File: src/rtl/pql_pkg.sv
// Shared types and constants for the PQL training sequencer.
// Early stop is built only when PQL_EARLY_STOP_EN is defined.
package pql_pkg;

  typedef enum logic [2:0] {
    IDLE,
    CLEAR,
    RUN,
    EP_END,
    DONE
  } pql_state_e;

  localparam int CLEAR_CYCLES = 2;
  localparam int PQL_DATA_W   = 24;

endpackage

File: src/rtl/pql_conv_detect.sv
// Counts consecutive sub-threshold Q deltas, saturating at STABLE_N.
// Used by pql_train_ctrl only when PQL_EARLY_STOP_EN is defined.
module pql_conv_detect
  import pql_pkg::*;
#(
  parameter int DATA_W   = PQL_DATA_W,
  parameter int STABLE_N = 8
) (
  input  logic              clk,
  input  logic              rst,
  input  logic              clr,
  input  logic              en,
  input  logic [DATA_W-1:0] q_delta,
  input  logic [DATA_W-1:0] thresh,
  output logic              hit
);

  localparam int CW = $clog2(STABLE_N + 1);

  logic [CW-1:0] cnt_q, cnt_d;

  // Equality with the threshold breaks the streak.
  always_comb begin
    cnt_d = cnt_q;
    if (clr) begin
      cnt_d = '0;
    end else if (en) begin
      if (q_delta >= thresh) begin
        cnt_d = '0;
      end else if (cnt_q != CW'(STABLE_N)) begin
        cnt_d = cnt_q + CW'(1);
      end
    end
  end

  always_ff @(posedge clk) begin
    if (rst) begin
      cnt_q <= '0;
    end else begin
      cnt_q <= cnt_d;
    end
  end

  assign hit = (cnt_q == CW'(STABLE_N));

endmodule

File: src/rtl/pql_train_ctrl.sv
// Training sequencer: clears Q-tables, gates update enables per episode.
// Define PQL_EARLY_STOP_EN to build the convergence early-stop logic.
module pql_train_ctrl
  import pql_pkg::*;
#(
  parameter int ITER_W   = 16,
  parameter int EP_W     = 12,
  parameter int DATA_W   = PQL_DATA_W,
  parameter int STABLE_N = 8
) (
  input  logic              CLK,
  input  logic              RST,
  input  logic              start,
  input  logic              abort,
  input  logic [ITER_W-1:0] iters_per_ep,
  input  logic [EP_W-1:0]   num_episodes,
  input  logic [DATA_W-1:0] eps_thresh,
  input  logic [DATA_W-1:0] q_delta,
  input  logic              q_delta_vld,
  output logic              dp_rst,
  output logic              dp_en,
  output logic              busy,
  output logic              done,
  output logic              converged,
  output logic              aborted,
  output logic [EP_W-1:0]   ep_cnt,
  output logic [ITER_W-1:0] iter_cnt
);

  localparam int CLR_W = $clog2(CLEAR_CYCLES + 1);

  pql_state_e        state_q, state_d;
  logic [CLR_W-1:0]  clr_cnt_q, clr_cnt_d;
  logic [ITER_W-1:0] iters_q, iters_d;
  logic [EP_W-1:0]   neps_q, neps_d;
  logic [ITER_W-1:0] iter_q, iter_d;
  logic [EP_W-1:0]   ep_q, ep_d;
  logic              abt_q, abt_d;
  logic              dp_rst_q, dp_rst_d;
  logic              dp_en_q, dp_en_d;
  logic              busy_q, busy_d;
  logic              done_q, done_d;
  logic              new_run;
  logic              conv_hit;

  always_comb begin
    state_d   = state_q;
    clr_cnt_d = clr_cnt_q;
    iters_d   = iters_q;
    neps_d    = neps_q;
    iter_d    = iter_q;
    ep_d      = ep_q;
    abt_d     = abt_q;
    new_run   = 1'b0;
    unique case (state_q)
      IDLE, DONE: begin
        if (start) begin
          new_run = 1'b1;
          ep_d    = '0;
          iter_d  = '0;
          abt_d   = 1'b0;
          if (iters_per_ep == '0 || num_episodes == '0) begin
            state_d = DONE;
          end else begin
            state_d   = CLEAR;
            clr_cnt_d = '0;
            iters_d   = iters_per_ep;
            neps_d    = num_episodes;
          end
        end
      end
      CLEAR: begin
        if (abort) begin
          state_d = DONE;
          abt_d   = 1'b1;
        end else if (clr_cnt_q == CLR_W'(CLEAR_CYCLES - 1)) begin
          state_d = RUN;
        end else begin
          clr_cnt_d = clr_cnt_q + CLR_W'(1);
        end
      end
      RUN: begin
        if (abort) begin
          state_d = DONE;
          abt_d   = 1'b1;
        end else if (iter_q == iters_q - ITER_W'(1)) begin
          state_d = EP_END;
        end else begin
          iter_d = iter_q + ITER_W'(1);
        end
      end
      EP_END: begin
        if (abort) begin
          state_d = DONE;
          abt_d   = 1'b1;
        end else if (ep_q == neps_q - EP_W'(1) || conv_hit) begin
          state_d = DONE;
        end else begin
          state_d = RUN;
          ep_d    = ep_q + EP_W'(1);
          iter_d  = '0;
        end
      end
      default: state_d = IDLE;
    endcase
    // Outputs decode the next state so they are registered alongside it.
    dp_rst_d = (state_d == CLEAR);
    dp_en_d  = (state_d == RUN);
    busy_d   = (state_d == CLEAR) || (state_d == RUN)
            || (state_d == EP_END);
    done_d   = (state_d == DONE);
  end

  always_ff @(posedge CLK) begin
    if (RST) begin
      state_q   <= IDLE;
      clr_cnt_q <= '0;
      iters_q   <= '0;
      neps_q    <= '0;
      iter_q    <= '0;
      ep_q      <= '0;
      abt_q     <= 1'b0;
      dp_rst_q  <= 1'b0;
      dp_en_q   <= 1'b0;
      busy_q    <= 1'b0;
      done_q    <= 1'b0;
    end else begin
      state_q   <= state_d;
      clr_cnt_q <= clr_cnt_d;
      iters_q   <= iters_d;
      neps_q    <= neps_d;
      iter_q    <= iter_d;
      ep_q      <= ep_d;
      abt_q     <= abt_d;
      dp_rst_q  <= dp_rst_d;
      dp_en_q   <= dp_en_d;
      busy_q    <= busy_d;
      done_q    <= done_d;
    end
  end

`ifdef PQL_EARLY_STOP_EN
  logic              conv_q, conv_d;
  logic [DATA_W-1:0] thresh_q, thresh_d;

  always_comb begin
    conv_d   = conv_q;
    thresh_d = thresh_q;
    if (new_run) begin
      conv_d   = 1'b0;
      thresh_d = eps_thresh;
    end else if (state_q == EP_END && !abort && conv_hit) begin
      conv_d = 1'b1;
    end
  end

  always_ff @(posedge CLK) begin
    if (RST) begin
      conv_q   <= 1'b0;
      thresh_q <= '0;
    end else begin
      conv_q   <= conv_d;
      thresh_q <= thresh_d;
    end
  end

  pql_conv_detect #(
    .DATA_W   (DATA_W),
    .STABLE_N (STABLE_N)
  ) u_conv (
    .clk     (CLK),
    .rst     (RST),
    .clr     (state_q == CLEAR),
    .en      (dp_en_q & q_delta_vld),
    .q_delta (q_delta),
    .thresh  (thresh_q),
    .hit     (conv_hit)
  );

  assign converged = conv_q;
`else
  logic unused_in;

  assign conv_hit  = 1'b0;
  assign converged = 1'b0;
  assign unused_in = ^{eps_thresh, q_delta, q_delta_vld, new_run}
                   ^ (STABLE_N == 0);
`endif

  assign dp_rst   = dp_rst_q;
  assign dp_en    = dp_en_q;
  assign busy     = busy_q;
  assign done     = done_q;
  assign aborted  = abt_q;
  assign ep_cnt   = ep_q;
  assign iter_cnt = iter_q;

endmodule

File: config.mk
export PLATFORM = asap7
export DESIGN_NAME = pql_train_ctrl
export DESIGN_NICKNAME = d
export VERILOG_FILES = /design/src/rtl/pql_pkg.sv /design/src/rtl/pql_conv_detect.sv /design/src/rtl/pql_train_ctrl.sv
export SDC_FILE = /design/constraint.sdc
export NUM_CORES = 1
export LEC_CHECK = 0
export ABC_AREA = 1
export BUFFER_PORTS_ARGS = -buffer_cell BUFx4_ASAP7_75t_R
export CAP_MARGIN = 20
export CORE_AREA = 1.5 1.5 15.3 16.9
export CORNER = BC
export CTS_BUF_LIST = BUFx8_ASAP7_75t_R
export CTS_CLUSTER_DIAMETER = 20
export DETAILED_ROUTE_END_ITERATION = 10
export DIE_AREA = 0 0 16.8 18.4
export REMOVE_ABC_BUFFERS = 1
export SETUP_SLACK_MARGIN = 40.0
export SLEW_MARGIN = 25
export SYNTH_ARGS = -nofsm -noshare
export SYNTH_HDL_FRONTEND = slang
export SYNTH_HIERARCHICAL = 1
export SYNTH_MINIMUM_KEEP_SIZE = 0
export SYNTH_SLANG_ARGS = --single-unit
File: constraint.sdc
# times in ps, capacitances in fF
create_clock -name CLK -period 713 [get_ports CLK]
set_input_delay 106.95 -clock CLK [delete_from_list [all_inputs] [get_ports CLK]]
set_output_delay 106.95 -clock CLK [all_outputs]
set_load 1 [all_outputs]
## Yosys cells after proc, flatten, opt, wreduce, memory -nomap -nowiden

Index checks and enable logic that the tools add are counted.

- ROM bits: 0
- Output and inout bits: 34
- Memories: 0
- Input port bits: 81
- Flip-flop bits (word level): 66
- Bits in writable memories: 0
- Latch bits: 0

- Reduce and logical (&&, ||, !) cells: 17
- Add/subtract/negate cells: 5
- Divide/modulo/power cells: 0
- Muxes and demuxes: 27
- Shifts and indexed selects: 0
- $mul: 0
- Magnitude comparators: 0
- Eq/ne operators: 20
- Bitwise logic cells: 1

Operators by type and width:

| operator | number |
|---|---|
| $mux W16 | 5 |
| $pmux W16 S3 | 1 |
| $mux W12 | 3 |
| $mux W3 | 8 |
| $pmux W12 S2 | 1 |
| $add A16 B1 Y16 const B | 1 |
| $eq A16 B16 Y1 | 1 |
| $logic_not A16 Y1 | 1 |
| $ne A2 B2 Y1 const B | 8 |
| $sub A16 B1 Y16 const B | 1 |
| $add A12 B1 Y12 const B | 1 |
| $eq A12 B12 Y1 | 1 |
| $eq A3 B2 Y1 const B | 4 |
| $logic_not A12 Y1 | 1 |
| $pmux W3 S4 | 1 |
| $sub A12 B1 Y12 const B | 1 |
| $mux W2 | 4 |
| $eq A3 B1 Y1 const B | 2 |
| $eq A3 B3 Y1 const B | 2 |
| $reduce_and A3 Y1 | 2 |
| $reduce_and A6 Y1 | 1 |
| $reduce_bool A2 Y1 | 3 |
| $reduce_and A5 Y1 | 1 |
| $pmux W2 S2 | 1 |
| other kinds (12) | 15 |

## Logic depth before layout (Yosys ltp)

- Depth in word-level cells: 8
- Mapped depth: 15
- Mapped depth without buffers: 13

## Worst setup path before layout

No wires, ideal clock.

- Path type: flip-flop to flip-flop
- Start: register iters_q[1]
- End: register iter_q[14] (netlist: iter_cnt[14])
- Buffers on the path: 1
- Setup time: 13.9 ps
- Data required time: 699.1 ps
- Setup slack: 429.4 ps
- Cell stages (with the launch flop): 13
- Arrival: 269.8 ps
- Period minus slack after synthesis: 283.6 ps
- Path through: DFFHQNx1 -> NAND2x2 -> NOR2x2 -> NAND2x2 -> NOR2x2 -> NAND2x1 -> XNOR2x2 -> AOI21x1 -> NAND3x1 -> OAI21x1 -> BUFx6f -> OAI21x1 -> AOI21x1

- Cells in the longest elaborated chain, start to end: 4

Ends and longest elaborated chain:

| what | line | text |
|---|---|---|
| start: declaration | pql_train_ctrl.sv:34 | `logic [ITER_W-1:0] iters_q, iters_d;` |
| start signal: assignment | pql_train_ctrl.sv:130 | `iters_q <= iters_d;` |
| $sub A16 B1 Y16 | pql_train_ctrl.sv:86 | `end else if (iter_q == iters_q - ITER_W'(1)) begin` |
| $eq A16 B16 Y1 | pql_train_ctrl.sv:86 |  |
| $ne A2 B2 Y1 (no line) | - |  |
| $reduce_and A6 Y1 (no line) | - |  |
| end signal: assignment | pql_train_ctrl.sv:132 | `iter_q <= iter_d;` |
| end: declaration | pql_train_ctrl.sv:36 | `logic [ITER_W-1:0] iter_q, iter_d;` |

Every way passes these cells.
A chain may end at the register's enable or synchronous reset.

## Final worst setup path

- Start: register state_q[1]
- End: register iter_q[3] (netlist: iter_cnt[3])

- Cells in the longest elaborated chain, start to end: 4

Ends and longest elaborated chain:

| what | line | text |
|---|---|---|
| start: declaration | pql_train_ctrl.sv:32 | `pql_state_e state_q, state_d;` |
| start signal: assignment | pql_train_ctrl.sv:128 | `state_q <= state_d;` |
| $eq A3 B3 Y1 or $logic_not A3 Y1 (tied branches) | pql_train_ctrl.sv:55 | `unique case (state_q)` |
| $reduce_or A2 Y1 | pql_train_ctrl.sv:55 |  |
| $ne A2 B2 Y1 (no line) or $reduce_bool A3 Y1 (tied branches) | - |  |
| $reduce_and A6 Y1 (no line) | - |  |

Parallel ways exist; a longest one is shown, timed or not.

==> results.cfg <==
[worst_setup_path]
cp_num_buf_inv = 4
cpMostUsedCell = INVx1
critPathSlowestCell = INVx1
cp.required_ps = 740
worstPathMaxFanout = 14
critPathTopFamily = compound AO/OA/AOI/OAI gates
start_kind = flip-flop
criticalPathCategory = flip-flop to flip-flop
r2r_start = state_q[1]$_SDFF_PP0_
critPathLaunch = state_q[1]$_SDFF_PP0_
path_cells = INVx1 > AND3x1 > AO21x1 > INVx1 > OA21x2 > INVx1 > AOI21x1 > BUFx10 > NAND3x1 > AOI21x1
crit_arrival_ps = 449
end_kind = flip-flop
cpPeakStageDelay_ps = 90

[route]
drt_iter0_drc = 75
num_vias = 5662
ant_nets = 0
post-route-drc-count = 0
vias_per_cell = 6.76
drt_pass1_iterations = 3
wl_per_cell_um = 2.00
wirelength_um = 1680

[clocking]
htreeDepth = 3
cts_buffers = 9
cts_resized = 0
clk_latency_ps = 41
root_buffer = BUFx8
cts.clk_slew.worst_paths_ps = 12
cts_setup_buffers = 0
cts_tree = done
ctsHoldBuffers = 0
clockBufferDepth = 2
clock_sinks = 65

[logic_synthesis]
syn_inst = 680
synth_area_leader_cell = DFFHQNx1
ys_seq_elements = 65
yosys_warnings = 32
synth_area_leaders = DFFHQNx1, NAND2x1, NAND3x1, OAI21x1, AOI21x1
synth-async-reset-ratio = 0
synth_ff_type = DFFHQNx1
ys_types = 36
synth_area_sq_um = 82.3
synth_top_area_frac = 0.230
yosysSeqAreaShare = 0.230
synth.avg_cell_area_sq_um = 0.121

[worst_hold_path]
hold_start = clr_cnt_q[1]$_SDFFE_PP0P_
min_path_type = flip-flop to flip-flop

[die]
core_region_area_sq_um = 208
start_util = 0.395
die_y_um = 18.4
die_w_um = 16.8
core.rowCount = 56
die-area_sq_um = 309
io_pins = 115

[sta]
maxSlewViolCount = 0
tightest_slew_ps = 153
rsz0062_at_grt = false
setup_ws_ps = 291
fin_setup_tns_ps = 0
fin_crit_ps = 422
slew_headroom = 0.522
final_hold_viol_count = 0
fmax_mhz = 2370
final-setup-viol-count = 0
fin_worst_skew_ps = 2.76
hold_slack_ps = 38.0
period_share = 0.592

[power]
power_frac_clock = 0.296
switching_power_uw = 149
switching_share = 0.357
p_leak_nw = 57.1
seq_power_share = 0.371
p_total_uw = 419
peakVddDrop_mv = 1.23
p_per_area_nw_per_um2 = 4600
comb_power_share = 0.333
power.internal_uw = 269

[status]
status = finished, final reports clean

[job]
drv_cap = 0

[final_layout]
area_delta_synth_final_pct = 10.5
final_layout_size_suffix_gt1_frac = 0.264
num-nets-final = 802
multi_input_area_sq_um = 55.2
antenna_cells = 0
fill_cells = 1061
seq_area_sq_um = 19.0

[grt]
grt_pass1_vias = 5468
grt_usage = 0.0676
grt_pass1_wl_um = 2690
grt_max_degree = 58
overflow = 0

[placed_design]
hpwl_um = 1290
place_congestion = 0.552
dp_slack_ps = 272
portBuffers = 64
## layout by cell type, fill, tap and decap left out, types with 2 or more instances in the layout
master and n:
NAND2x1 98, INVx1 96, DFFHQNx1 65, BUFx4 64, OAI21x1 60, AOI21x1 56
NOR2x1 51, NAND3x1 44, OA211x2 29, XOR2x2 24, AND3x1 22, NOR3x1 16
AND2x2 13, BUFx8 10, OR4x1 9, AO21x1 9, XNOR2x2 9, NAND2x2 8
OA21x2 8, INVx2 7, NOR2x2 6, NOR3x2 3, AND2x4 3, XOR2x1 3
INVx4 2, INVx3 2
## worst reg2reg max path: stages, from the launching register on
cell and delay, ps:
DFFHQNx1 45, INVx1 13, AND3x1 50, AO21x1 74, INVx1 92, OA21x2 33
INVx1 9, AOI21x1 35, BUFx10 33, NAND3x1 14, AOI21x1 11
## cells in the mapped netlist (13+ instances only)
master / number
NOR2x1: 51
AND3x1: 22
OAI21x1: 60
NOR3x1: 16
XOR2x2: 24
NAND2x1: 98
AND2x2: 13
AOI21x1: 56
INVx1: 96
OA211x2: 29
BUFx2: 25
NAND3x1: 44
DFFHQNx1: 65
## path summary, 6_finish.rpt
kind	cells past startpoint	slack, ps	to
hold reg to reg	1	38	clr_cnt_q[1]$_SDFFE_PP0P_
hold / removal	1	38	clr_cnt_q[1]$_SDFFE_PP0P_
setup reg to reg	10	291	iter_cnt[3]$_SDFFE_PP0P_
setup / recovery	10	291	iter_cnt[3]$_SDFFE_PP0P_
## state kept, by name, summed over array words and instances, names as in the netlist
signal / count
aborted: 1
busy: 1
clr_cnt_q: 2
dp_en: 1
dp_rst: 1
ep_cnt: 12
iter_cnt: 16
iters_q: 16
neps_q: 12
state_q: 3
## final cells by class
cell class                      count  share of cell area
Clock buffer                       10              0.0192
Clock inverter                      6             0.00433
Inverter                          101              0.0498
Multi-Input combinational cell    477               0.607
Sequential cell                    65               0.208
Tap cell                          112              0.0359
Tie cell                            1            0.000481
Timing Repair Buffer               66              0.0750
## power by group through the flow
stage,logic (mW),registers [mW],clock network (mW)
6_report,0.139,0.155,0.124
5_1_grt,0.146,0.156,0.130
4_1_cts,0.140,0.156,0.126
3_5_place_dp,0.140,0.160,0
3_3_place_gp,0.137,0.160,0
2_1_floorplan,0.120,0.158,0
## cells by family after synthesis
kind of cell / share of synthesized area
flip-flops: 0.230
AND/OR/NAND/NOR: 0.371
AO/OA/AOI/OAI: 0.226
other: 0.000531
buffers and inverters: 0.0988
XOR/XNOR: 0.0728
## routing by layer
layer  GRT usage  part of all wire  routed length, um
M7             0                 0                  0
M5        0.0217             0.034                 57
M3         0.145              0.52                869
M6             0                 0                  0
M4        0.0164             0.060                101
M2         0.144              0.39                652
## stage by stage
| stage | cells | utilization | area (sq um) |
|---|---|---|---|
| after CTS | 838 | 0.437 | 91.0 |
| final | 838 | 0.437 | 91.0 |
| after floorplan | 644 | - | 78.7 |
| after global routing | 838 | 0.437 | 91.0 |
| after global placement | 821 | 0.426 | 88.6 |
| after detailed placement | 822 | 0.427 | 88.8 |
Power figures use the tool's default switching activity.
